==> src/rtl/serial_subtractor.sv <==
// Bit-serial two's-complement subtractor: out_d = in_x - in_y, LSB first, one bit per clock.
// Optional macro SERIAL_SUBTRACTOR_ADDSUB_EN adds port in_sub (1 = subtract, 0 = add).
module serial_subtractor #(
  parameter int n = 4
) (
  input  logic         in_clk,
  input  logic         in_rst,
  input  logic         in_start,
`ifdef SERIAL_SUBTRACTOR_ADDSUB_EN
  input  logic         in_sub,
`endif
  input  logic [n-1:0] in_x,
  input  logic [n-1:0] in_y,
  output logic         out_busy,
  output logic         out_done,
  output logic [n-1:0] out_d,
  output logic         out_b,
  output logic         out_overflow
);

  localparam int CW = $clog2(n + 1);
  localparam logic [CW-1:0] LAST = CW'(n - 1);

  typedef enum logic [1:0] {IDLE, SHIFT, DONE} state_t;

  state_t state, state_next;

  logic [n-1:0]  x_sr, y_sr;
  logic [n-2:0]  d_sr;
  logic          x_msb, y_msb;
  logic          borrow;
  logic [CW-1:0] count;

  logic          accept, last_bit, sub_mode;
  logic          xi, yi, di, b_next, ov;
  logic [n-1:0]  d_full;

`ifdef SERIAL_SUBTRACTOR_ADDSUB_EN
  logic sub_q;

  always_ff @(posedge in_clk) begin
    if (in_rst)      sub_q <= 1'b1;
    else if (accept) sub_q <= in_sub;
  end

  assign sub_mode = sub_q;
`else
  assign sub_mode = 1'b1;
`endif

  always_ff @(posedge in_clk) begin
    if (in_rst) state <= IDLE;
    else        state <= state_next;
  end

  always_comb begin
    state_next = state;
    accept     = 1'b0;
    last_bit   = 1'b0;
    case (state)
      IDLE: begin
        accept = in_start;
        if (in_start) state_next = SHIFT;
      end
      SHIFT: begin
        last_bit = (count == LAST);
        if (last_bit) state_next = DONE;
      end
      DONE: begin
        accept     = in_start;
        state_next = in_start ? SHIFT : IDLE;
      end
      default: state_next = IDLE;
    endcase
  end

  // One full-subtractor (or full-adder) slice; the carry/borrow register is shared.
  always_comb begin
    xi     = x_sr[0];
    yi     = y_sr[0];
    di     = xi ^ yi ^ borrow;
    b_next = sub_mode ? ((~xi & yi) | (~(xi ^ yi) & borrow))
                      : ((xi & yi) | ((xi ^ yi) & borrow));
    d_full = {di, d_sr};
    ov     = sub_mode ? ((x_msb ^ y_msb) & (di ^ x_msb))
                      : (~(x_msb ^ y_msb) & (di ^ x_msb));
  end

  // Result outputs only move on the edge that enters DONE, so they hold across later operations.
  always_ff @(posedge in_clk) begin
    if (in_rst) begin
      x_sr         <= '0;
      y_sr         <= '0;
      d_sr         <= '0;
      x_msb        <= 1'b0;
      y_msb        <= 1'b0;
      borrow       <= 1'b0;
      count        <= '0;
      out_d        <= '0;
      out_b        <= 1'b0;
      out_overflow <= 1'b0;
    end else if (accept) begin
      x_sr   <= in_x;
      y_sr   <= in_y;
      d_sr   <= '0;
      x_msb  <= in_x[n-1];
      y_msb  <= in_y[n-1];
      borrow <= 1'b0;
      count  <= '0;
    end else if (state == SHIFT) begin
      x_sr   <= x_sr >> 1;
      y_sr   <= y_sr >> 1;
      d_sr   <= d_full[n-1:1];
      borrow <= b_next;
      count  <= count + CW'(1);
      if (last_bit) begin
        out_d        <= d_full;
        out_b        <= b_next;
        out_overflow <= ov;
      end
    end
  end

  assign out_busy = (state == SHIFT);
  assign out_done = (state == DONE);

endmodule

==> config.mk <==
export PLATFORM = asap7
export DESIGN_NAME = serial_subtractor
export DESIGN_NICKNAME = d
export VERILOG_FILES = /design/src/rtl/serial_subtractor.sv
export SDC_FILE = /design/constraint.sdc
export NUM_CORES = 1
export LEC_CHECK = 0
export ABC_AREA = 1
export BUFFER_PORTS_ARGS = -buffer_cell BUFx4_ASAP7_75t_R
export CORE_AREA = 1 1 8.9 8.3
export CORNER = WC
export DETAILED_ROUTE_END_ITERATION = 7
export DIE_AREA = 0 0 9.9 9.3
export GPL_TIMING_DRIVEN = 0
export HOLD_SLACK_MARGIN = 12.0
export PLACE_DENSITY = 0.57
export SYNTH_ARGS = -nofsm -noshare
export SYNTH_HDL_FRONTEND = slang
export SYNTH_SLANG_ARGS = --single-unit
export TNS_END_PERCENT = 100
==> constraint.sdc <==
# times in ps, capacitances in fF
create_clock -name in_clk -period 350 [get_ports in_clk]
set_clock_uncertainty 5 [all_clocks]
set_input_delay 52.5 -clock in_clk [delete_from_list [all_inputs] [get_ports in_clk]]
set_output_delay 52.5 -clock in_clk [all_outputs]
set_load 1 [all_outputs]
# After elaboration in Yosys (flattened, before gate mapping)
# Cells that the tools add are included.
# Widths: inputs -> output; s select.
[classes] addsub=1 n_eq_ne=5 mux=10 n_bitwise=11 reduce_logical=6
[ops] operator="$mux 4" n=4
[ops] operator="$pmux 2 s3" n=1
[ops] operator="$mux 2" n=2
[ops] operator="$reduce_or 2->1" n=2
[ops] operator="$xor 1x1->1" n=4
[ops] operator="$add 3x1->3 const B" n=1
[ops] operator="$and 1x1->1" n=3
[ops] operator="$eq 3x2->1 const B" n=1
[ops] operator="$mux 1" n=3
[ops] operator="$not 1->1" n=3
[ops] operator="$reduce_and 3->1" n=1
[ops] operator="$eq 2x1->1 const B" n=1
[ops] operator="$eq 2x2->1 const B" n=1
[ops] operator="$logic_not 2->1" n=1
[ops] operator="$ne 2x1->1 const B" n=1
[ops] operator="$ne 2x2->1 const B" n=1
[ops] operator="$reduce_and 2->1" n=1
[ops] operator="$reduce_bool 2->1" n=1
[ops] operator="$or 1x1->1" n=1
[totals] ff_bits=25 inputBits=11 out_inout_bits=8 word_cells=44

# Logic depth before layout (Yosys ltp)
# Gate-level depths: netlist of the first run.
[logic_depth] depth_word=5 ltp_mapped=7 mapped_depth_nobuf=7

# Worst setup path before layout of the first run
# OpenSTA, ideal clock, no wires.
[synth_path] path_type="register to register" start="register y_sr[0]" end="register out_overflow" setup_time_ps=29.4 arrival_ps=344.9 t_required_ps=315.6 setup_slack_ps=-29.4 path_stages_with_launch=8 n_path_buf=0 synth_period_minus_slack_ps=379.4 path_cell_list="DFFHQNx1 INVx1 FAx1 INVx1 NAND3x1 NAND2x1 NOR2x1 NOR2x1"
[synth_between] elab_chain_cells=4
[synth_rtl] item="start: declaration" line_no="28" text="logic [n-1:0] x_sr, y_sr;"
[synth_rtl] item="start signal: assignment" line_no="104" text="y_sr <= in_y;"
[synth_rtl] item="start signal: assignment" line_no="112" text="y_sr <= y_sr >> 1;"
[synth_rtl] item="$xor 1x1->1"
[synth_rtl] item="$xor 1x1->1" line_no="81" text="di = xi ^ yi ^ borrow;"
[synth_rtl] item="net di" line_no="35" text="logic xi, yi, di, b_next, ov;"
[synth_rtl] item="$xor 1x1->1"
[synth_rtl] item="$and 1x1->1" line_no="85" text="ov = sub_mode ? ((x_msb ^ y_msb) & (di ^ x_msb))"
[synth_rtl] item="end signal: assignment" line_no="119" text="out_overflow <= ov;"
[synth_rtl] item="end: declaration" line_no="18" text="output logic out_overflow"
# The timed path passes the listed nets, and every way through them passes these cells.
# A chain may end at the register's enable or synchronous reset.

# Worst setup path after layout of the first run
# Ends and elaborated chain as after synthesis.

==> results of run 1 <==
[final timing paths]
path,startpoint,end,slack (ps),cells after the start
setup / recovery,y_sr[0],out_overflow,-2,8
hold / removal,in_x[1],x_sr[1],29,4
setup reg to reg,y_sr[0],out_overflow,-2,8
hold reg to reg,d_sr[1],d_sr[1],78,1
[routing by layer]
metal	global-route usage (%)	part of all wire, %	vias to the layer above
M2	9.46	45	624
M4	1.84	5.3	14
M1	-	-	510
M3	8.36	46	39
M5	1.38	3.6	0
M6	0	0	0
M7	0	0	-
[repair_timing]
action | in CTS | in global routing
setup buffers | 9 | 1
hold buffers | 3 | 0
hold endpoints to repair | 4 | 0
gates cloned | 0 | 0
endpoints found under the setup margin | 5 | 4
gates resized for setup | 7 | 3
pin swaps | 5 | 3
[worst max-delay path, stage by stage, from the launching register on]
cell and delay, ps:
DFFHQNx1_ASAP7_75t_R 100, INVx2_ASAP7_75t_R 22, FAx1_ASAP7_75t_R 63, BUFx3_ASAP7_75t_R 42, BUFx6f_ASAP7_75t_R 27, NAND3x2_ASAP7_75t_R 12
NAND2x1_ASAP7_75t_R 22, NOR2x1_ASAP7_75t_R 19, NOR2x1_ASAP7_75t_R 18
[cells by family after synthesis]
kind of cell | count (synthesis) | synth area share [%]
and+or+nand+nor | 52 | 27.6
AOI/OAI and AO/OA | 35 | 22.4
buffers and inverters | 26 | 10.5
DFF | 25 | 38.4
adders and majority gates | 1 | 1.08
[state kept, by name (all words and copies together) (netlist names)]
signal,flops
count,3
out_b,1
out_d,4
y_sr,4
out_overflow,1
d_sr,3
borrow,1
state,2
x_sr,4
x_msb,1
y_msb,1
[synthesized netlist by cell type]
cell / n
BUFx12f_ASAP7_75t_R: 3
INVx3_ASAP7_75t_R: 1
OAI21x1_ASAP7_75t_R: 8
AOI211x1_ASAP7_75t_R: 5
NOR2x2_ASAP7_75t_R: 3
NAND3x1_ASAP7_75t_R: 3
DFFHQNx1_ASAP7_75t_R: 25
OR3x1_ASAP7_75t_R: 3
NAND2x1_ASAP7_75t_R: 12
OAI22x1_ASAP7_75t_R: 1
FAx1_ASAP7_75t_R: 1
INVx1_ASAP7_75t_R: 16
NAND2x2_ASAP7_75t_R: 3
NOR2x1_ASAP7_75t_R: 18
AO21x1_ASAP7_75t_R: 6
AOI21x1_ASAP7_75t_R: 12
AND2x4_ASAP7_75t_R: 2
AND2x2_ASAP7_75t_R: 1
AO22x1_ASAP7_75t_R: 1
INVx5_ASAP7_75t_R: 1
BUFx2_ASAP7_75t_R: 2
INVx2_ASAP7_75t_R: 3
AND3x1_ASAP7_75t_R: 7
OA21x2_ASAP7_75t_R: 1
AOI22x1_ASAP7_75t_R: 1
[placed cells by master, fill, tap and decap left out, drive strengths merged, types with 5 or more instances in the layout]
master,n
BUF,38
DFFHQN,25
NOR2,21
INV,21
NAND2,15
AOI21,12
OAI21,8
AND3,7
AO21,6
AOI211,5
[power by group]
group	internal, mW	switching [mW]	leakage [nW]
registers	0.0709	0.00240	66.1
clock network	0.00910	0.0195	3.77
logic	0.0163	0.0189	211
total	0.0964	0.0408	281
[layout make-up]
class	instances	area share (%)
Inverter	21	4.65
Clock buffer	4	1.24
Sequential cell	25	31.0
Tap cell	52	6.44
Buffer	4	2.73
Timing Repair Buffer	30	12.2
Multi-Input combinational cell	88	41.8
[per-stage QoR]
| stage | std cells | total power, mW | setup slack, ps |
|---|---|---|---|
| final | 224 | 0.137 | -2.01 |
| after floorplan | 139 | 0.101 | -29.4 |
| after detailed placement | 208 | 0.107 | -91.8 |
| after global placement | 208 | 0.107 | -87.4 |
| after CTS | 224 | 0.139 | -2.40 |
| after global routing | 224 | 0.142 | -18.5 |
==> flow_summary.ini, run 1 <==
[run_status]
outcome = finished, violations left
violated_checks = negative setup slack

[cts]
clk_root_buffer_cell = BUFx2_ASAP7_75t_R
clock_tree_from_tritoncts = done
max-clock-path-buffers = 2
number_of_buffers_added_by_the_clock_tree_synthesis_step = 3
cts-htree-levels = 1
cts_sinks = 25
worst_skew_pair.late_latency_ps = 75
cts.reportedPaths.clkPinSlew_ps = 63

[critical_path]
crit_path_start_kind = flip-flop
critical_path_arrival_ps = 402
timing.critical_path.to_type = flip-flop
setup.worst_path.class = flip-flop to flip-flop
critPathRequiredTime_ps = 400
cp_max_fo = 2

[synthesis]
synth_cell_type_count = 25
synth.yosys.warnings = 1
synth_seq_cells = 25
synth_cells = 139
synth_top_cell_by_area = DFFHQNx1_ASAP7_75t_R
ys_top_cells_by_area = DFFHQNx1_ASAP7_75t_R 38%, NOR2x1_ASAP7_75t_R 8.3%, AOI21x1_ASAP7_75t_R 7.4%
synthesis.nets = 151
netlist_area_sq_um = 19.0
synth_top_area_share_pct = 38.4
synth_area_per_cell_sq_um = 0.136
synth_seq_area_share_pct = 38.4

[floorplan]
die_height_um = 9.30
initial_core_util_pct = 34.5
dieWidth_um = 9.90
floorplan.core_area_sq_um = 55.0
dieArea_sq_um = 92.1
floorplan.io_pins = 19
placementRows = 26

[routing]
drt-m2-wl_um = 136
viasPerCell = 5.30
drc = 0
dr_wl_m3_um = 140
routed-via-count = 1187
drt_iter0_markers = 24
detail_route.wirelength_um = 304
first_pass_iters = 3
routedWlPerCell_um = 1.36
postRouteAntennaNets = 0
m4RoutedLength_um = 16

[job]
max_cap_viol_count = 0

[cells_and_area]
finalInstanceArea_sq_um = 23.5
final_util_pct = 42.8
fraction_of_final_layout_cells_sized_beyond_drive_strength_1_pct = 33.1
regArea_sq_um = 7.29
area_growth_syn_to_layout_pct = 24.1
diode_count = 0
nets = 185
multiInputGateArea_sq_um = 9.83
filler_cell_count = 299

[sta]
final.setup.worst_slack_ps = -2.01
rsz_0062_raised_after_global_routing = yes
post-route-period-util_pct = 101
setup_tns_ps = -2.01
timing_max_transition_violations_final = 0
whs_ps = 28.8
finalSetupViolations = 1
finalCriticalPeriod_ps = 352
tightest_slew_ps = 90.8
finalHoldViolations = 0
max_freq_mhz = 2840
slew_headroom_pct = 71.6

[placed_design]
finalWeightedCongestion = 0.508
post-dp-hpwl_um = 231
postPlaceCellArea_sq_um = 22.2
io_buffers = 17

[grt]
grt_max_degree = 14
globalRoute.totalOverflow = 0
global_route_wire_length_before_repair_um = 514
grt.total_usage_pct = 4.32
vias_in_the_first_global_route = 1184

[power_and_ir_drop]
pd_cells_mw_per_mm2 = 5840
power.static_leakage_nw = 281
vdd_drop_max_mv = 1.43

[worst_hold_path]
worst_hold_path_type = input port to flip-flop
Note: power is estimated with default switching activity, not from simulation.
==> run 2, diff against run 1 <==
--- a/config.mk
+++ b/config.mk
@@ -7,14 +7,13 @@
 export LEC_CHECK = 0
 export ABC_AREA = 1
 export BUFFER_PORTS_ARGS = -buffer_cell BUFx4_ASAP7_75t_R
-export CORE_AREA = 1 1 8.9 8.3
+export CORE_AREA = 1 1 9.4 7.9
 export CORNER = WC
 export DETAILED_ROUTE_END_ITERATION = 7
-export DIE_AREA = 0 0 9.9 9.3
+export DIE_AREA = 0 0 10.4 8.9
 export GPL_TIMING_DRIVEN = 0
 export HOLD_SLACK_MARGIN = 12.0
 export PLACE_DENSITY = 0.57
 export SYNTH_ARGS = -nofsm -noshare
 export SYNTH_HDL_FRONTEND = slang
 export SYNTH_SLANG_ARGS = --single-unit
-export TNS_END_PERCENT = 100
==> flow_summary.ini, run 2 (synthesis gave the netlist of run 1 again) <==
[run_status]
outcome = finished, violations left
violated_checks = negative setup slack

[cts]
number_of_buffers_added_by_the_clock_tree_synthesis_step = 3
clock_tree_from_tritoncts = done
worst_skew_pair.late_latency_ps = 76
max-clock-path-buffers = 2
cts.reportedPaths.clkPinSlew_ps = 70
cts-htree-levels = 1
cts_sinks = 25
clk_root_buffer_cell = BUFx2_ASAP7_75t_R

[routing]
drc = 0
first_pass_iters = 3
viasPerCell = 5.49
detail_route.wirelength_um = 312
postRouteAntennaNets = 0
routedWlPerCell_um = 1.39
routed-via-count = 1229
drt_iter0_markers = 22

[cells_and_area]
finalInstanceArea_sq_um = 23.6
nets = 187
area_growth_syn_to_layout_pct = 24.2
final_util_pct = 41.7
number_of_standard_cells_in_the_final_layout_excluding_fillers = 224
diode_count = 0
fraction_of_final_layout_cells_sized_beyond_drive_strength_1_pct = 33.3
final_cell_mix = 25 x DFFHQNx1_ASAP7_75t_R, 18 x NOR2x1_ASAP7_75t_R, 16 x BUFx2_ASAP7_75t_R, 16 x BUFx4_ASAP7_75t_R, 13 x INVx1_ASAP7_75t_R
layout_commonest_cell = DFFHQNx1_ASAP7_75t_R
filler_cell_count = 301
largest_registers = out_d (4), x_sr (4), y_sr (4)

[sta]
tightest_slew_ps = 94.8
finalSetupViolations = 1
max_freq_mhz = 2820
rsz_0062_raised_after_global_routing = yes
whs_ps = 24.0
post-route-period-util_pct = 101
final.setup.worst_slack_ps = -4.22
finalCriticalPeriod_ps = 354
setup_tns_ps = -4.22
timing_max_transition_violations_final = 0
slew_headroom_pct = 70.4
finalHoldViolations = 0

[placed_design]
io_buffers = 17
dp.cells = 206
finalWeightedCongestion = 0.495
placement.setup.worst_slack_ps = -81.2
postPlaceCellArea_sq_um = 22.2
post-dp-hpwl_um = 229

[floorplan]
placementRows = 25
dieArea_sq_um = 92.6
floorplan.core_area_sq_um = 56.5
die_height_um = 8.90
dieWidth_um = 10.4
floorplan.io_pins = 19
initial_core_util_pct = 33.6

[grt]
vias_in_the_first_global_route = 1235
grt_max_degree = 15
globalRoute.totalOverflow = 0
global_route_wire_length_before_repair_um = 530
grt.total_usage_pct = 4.52

[power_and_ir_drop]
power.static_leakage_nw = 285
pd_cells_mw_per_mm2 = 6170
report.power.total_mw = 0.145
vdd_drop_max_mv = 1.61

[critical_path]
critPathRequiredTime_ps = 399
cp.buffers_inverters = 3
crit_slowest_cell = DFFHQNx1_ASAP7_75t_R
crit_start = y_sr[0]
critical_path_depth = 8
worst_path_dominant_cell_family = flip-flops
timing.critical_path.to_type = flip-flop
timing.reg2reg.worst_path_depth = 8
critical_path_cell_by_cell = INVx2, FAx1, BUFx3, BUFx6f, NAND3x1, NAND2x1, NOR2x1, NOR2x1
critical_path.most_common_cell = NOR2x1_ASAP7_75t_R
setup.worst_path.class = flip-flop to flip-flop
critical_path_arrival_ps = 403
cp_slowest_stage_delay_ps = 100
crit_path_start_kind = flip-flop
cp_max_fo = 2
reg2reg_from = y_sr[0]

[worst_hold_path]
hold_start = in_x[1]
hold-path-cell-count = 4
worst_hold_path_type = input port to flip-flop

[job]
max_cap_viol_count = 0
## run 2: path summary, 6_finish.rpt
kind                                endpoint  slack [ps]
worst max-delay path            out_overflow          -4
worst min-delay path                 x_sr[1]          24
worst max register to register  out_overflow          -4
worst min register to register       d_sr[1]          78
## run 2: worst register-to-register path: stages, from the launching register on
cell,delay [ps]
DFFHQNx1_ASAP7_75t_R,100
INVx2_ASAP7_75t_R,22
FAx1_ASAP7_75t_R,61
BUFx3_ASAP7_75t_R,42
BUFx6f_ASAP7_75t_R,26
NAND3x1_ASAP7_75t_R,16
NAND2x1_ASAP7_75t_R,21
NOR2x1_ASAP7_75t_R,21
NOR2x1_ASAP7_75t_R,19
## run 2: final cells by class
cell class	instances	area [sq um]	area share [%]
Multi-Input combinational cell	88	9.70	41.2
Inverter	21	1.09	4.64
Buffer	4	0.642	2.72
Tap cell	50	1.46	6.19
Clock buffer	4	0.423	1.79
Sequential cell	25	7.29	30.9
Timing Repair Buffer	32	2.96	12.6
## run 2: timing repair
item / 4_1_cts / 5_1_grt
pin swaps: 5 / 1
setup endpoints to repair: 4 / 5
hold buffers: 3 / 0
gates resized for setup: 6 / 3
cloned: 0 / 0
setup buffers: 9 / 3
hold endpoints to repair: 4 / 0
## run 2: per-layer routing
metal	wire length, um	GRT usage, %	up-vias	part of all wire, %
M1	-	-	514	-
M2	137	10.2	654	44
M3	139	8.52	49	45
M4	22	2.08	12	7.1
M5	11	1.17	0	3.5
M6	0	0	0	0
M7	0	0	-	0
## run 2: report_power, final
part           switching [mW]  internal (mW)
combinational          0.0186         0.0164
sequential            0.00227         0.0710
clock                  0.0204         0.0164
==> run 3, diff against run 2 <==
--- a/config.mk
+++ b/config.mk
@@ -7,13 +7,16 @@
 export LEC_CHECK = 0
 export ABC_AREA = 1
 export BUFFER_PORTS_ARGS = -buffer_cell BUFx4_ASAP7_75t_R
+export CELL_PAD_IN_SITES_DETAIL_PLACEMENT = 1
+export CELL_PAD_IN_SITES_GLOBAL_PLACEMENT = 1
 export CORE_AREA = 1 1 9.4 7.9
 export CORNER = WC
 export DETAILED_ROUTE_END_ITERATION = 7
 export DIE_AREA = 0 0 10.4 8.9
 export GPL_TIMING_DRIVEN = 0
 export HOLD_SLACK_MARGIN = 12.0
-export PLACE_DENSITY = 0.57
+export PLACE_DENSITY = 0.67
 export SYNTH_ARGS = -nofsm -noshare
 export SYNTH_HDL_FRONTEND = slang
 export SYNTH_SLANG_ARGS = --single-unit
+export TNS_END_PERCENT = 50
==> flow_summary.ini, run 3 (synthesis gave the netlist of run 1 again) <==
[cells_and_area]
finalInstanceArea_sq_um = 23.3
nets = 184
diode_count = 0
area_growth_syn_to_layout_pct = 23.1
largest_registers = out_d (4), x_sr (4), y_sr (4)
layout_commonest_cell = DFFHQNx1_ASAP7_75t_R
fraction_of_final_layout_cells_sized_beyond_drive_strength_1_pct = 32.2
final_util_pct = 41.3
final_cell_mix = 25 x DFFHQNx1_ASAP7_75t_R, 18 x NOR2x1_ASAP7_75t_R, 15 x BUFx4_ASAP7_75t_R, 14 x INVx1_ASAP7_75t_R, 14 x BUFx2_ASAP7_75t_R

[placed_design]
io_buffers = 17
finalWeightedCongestion = 0.497
post-dp-hpwl_um = 256
postPlaceCellArea_sq_um = 22.2
placement.setup.worst_slack_ps = -103

[critical_path]
reg2reg_from = borrow
cp.buffers_inverters = 3
crit_start = borrow
critical_path_arrival_ps = 404
worst_path_dominant_cell_family = flip-flops
crit_slowest_cell = DFFHQNx1_ASAP7_75t_R
timing.critical_path.to_type = flip-flop
critical_path.most_common_cell = NOR2x1_ASAP7_75t_R
cp_slowest_stage_delay_ps = 101
critical_path_cell_by_cell = INVx2, FAx1, BUFx3, BUFx6f, NAND3x2, NAND2x1, NOR2x1, NOR2x1
setup.worst_path.class = flip-flop to flip-flop
cp_max_fo = 2
crit_path_start_kind = flip-flop
critPathRequiredTime_ps = 400

[floorplan]
initial_core_util_pct = 33.6
die_height_um = 8.90
floorplan.io_pins = 19
dieArea_sq_um = 92.6
placementRows = 25
dieWidth_um = 10.4
floorplan.core_area_sq_um = 56.5

[sta]
timing_max_transition_violations_final = 0
tightest_slew_ps = 91.4
slew_headroom_pct = 71.4
post-route-period-util_pct = 101
max_freq_mhz = 2830
finalSetupViolations = 1
finalCriticalPeriod_ps = 354
finalHoldViolations = 0
rsz_0062_raised_after_global_routing = yes
final.setup.worst_slack_ps = -3.96

[run_status]
violated_checks = negative setup slack
outcome = finished, violations left

[cts]
worst_skew_pair.late_latency_ps = 74
cts-htree-levels = 1
clk_root_buffer_cell = BUFx2_ASAP7_75t_R
number_of_buffers_added_by_the_clock_tree_synthesis_step = 3
max-clock-path-buffers = 2
cts_sinks = 25
cts.reportedPaths.clkPinSlew_ps = 66
clock_tree_from_tritoncts = done

[power_and_ir_drop]
report.power.total_mw = 0.137
pd_cells_mw_per_mm2 = 5860
vdd_drop_max_mv = 1.65
power.static_leakage_nw = 278

[grt]
global_route_wire_length_before_repair_um = 571
globalRoute.totalOverflow = 0
grt_max_degree = 14
vias_in_the_first_global_route = 1281
grt.total_usage_pct = 4.87

[routing]
routed-via-count = 1220
routedWlPerCell_um = 1.52
detail_route.wirelength_um = 337
viasPerCell = 5.52
postRouteAntennaNets = 0
drt_iter0_markers = 28
drc = 0
first_pass_iters = 3

[worst_hold_path]
hold_start = in_x[3]
worst_hold_path_type = input port to flip-flop

[job]
max_cap_viol_count = 0
run 3: cell types whose count changed in the layout (fill, tap and decap cells not counted), sizes merged:
| cell | delta |
|---|---|
| BUF | -3 |
run 3: path summary, 6_finish.rpt:
check | slack, ps | depth (start not counted) | end
max | -4 | 8 | out_overflow
min | 28 | 3 | x_msb
max reg2reg | -4 | 8 | out_overflow
min reg2reg | 79 | 1 | d_sr[0]
run 3: layout make-up:
| type | instances | area, sq um |
|---|---|---|
| plain buffers | 4 | 0.642 |
| clock buffers | 4 | 0.292 |
| fillers | 369 | 33.2 |
| inverters | 21 | 1.08 |
| multi-input cells | 88 | 9.83 |
| flip-flops and latches | 25 | 7.29 |
| well taps | 50 | 1.46 |
| repair buffers | 29 | 2.76 |
run 3: what timing repair did:
action / 4_1_cts / 5_1_grt
resized for setup: 8 / 2
hold buffers: 3 / 0
setup endpoints to repair: 5 / 6
pin swaps: 6 / 0
setup buffers: 9 / 0
endpoints found under the hold margin: 5 / 0
run 3: routing by layer:
metal  vias up  wire (um)  track usage (%)
M1         508          -                -
M2         665        147             10.3
M3          32        166             10.1
M4          15         13             1.86
M5           0         10             1.17
M6           0          0                0
M7           -          0                0
run 3: stage by stage:
| step | TNS, ps | instances | hold WS [ps] |
|---|---|---|---|
| CTS | -4.93 | 222 | 24.6 |
| global route | -16.3 | 221 | 22.8 |
| detailed placement | -131 | 206 | 79.7 |
| finish | -3.96 | 221 | 27.9 |
| floorplan | -29.4 | 139 | 57.8 |
| global placement | -111 | 206 | 79.9 |
run 3: power breakdown:
group / total, mW / switching (mW) / internal [mW]
sequential: 0.0734 / 0.00239 / 0.0709
clock: 0.0287 / 0.0196 / 0.00910
combinational: 0.0347 / 0.0189 / 0.0156
run 3: worst register-to-register path, stage by stage (launching register included):
cell	delay [ps]
DFFHQNx1_ASAP7_75t_R	101
INVx2_ASAP7_75t_R	23
FAx1_ASAP7_75t_R	62
BUFx3_ASAP7_75t_R	42
BUFx6f_ASAP7_75t_R	29
NAND3x2_ASAP7_75t_R	14
NAND2x1_ASAP7_75t_R	21
NOR2x1_ASAP7_75t_R	21
NOR2x1_ASAP7_75t_R	19
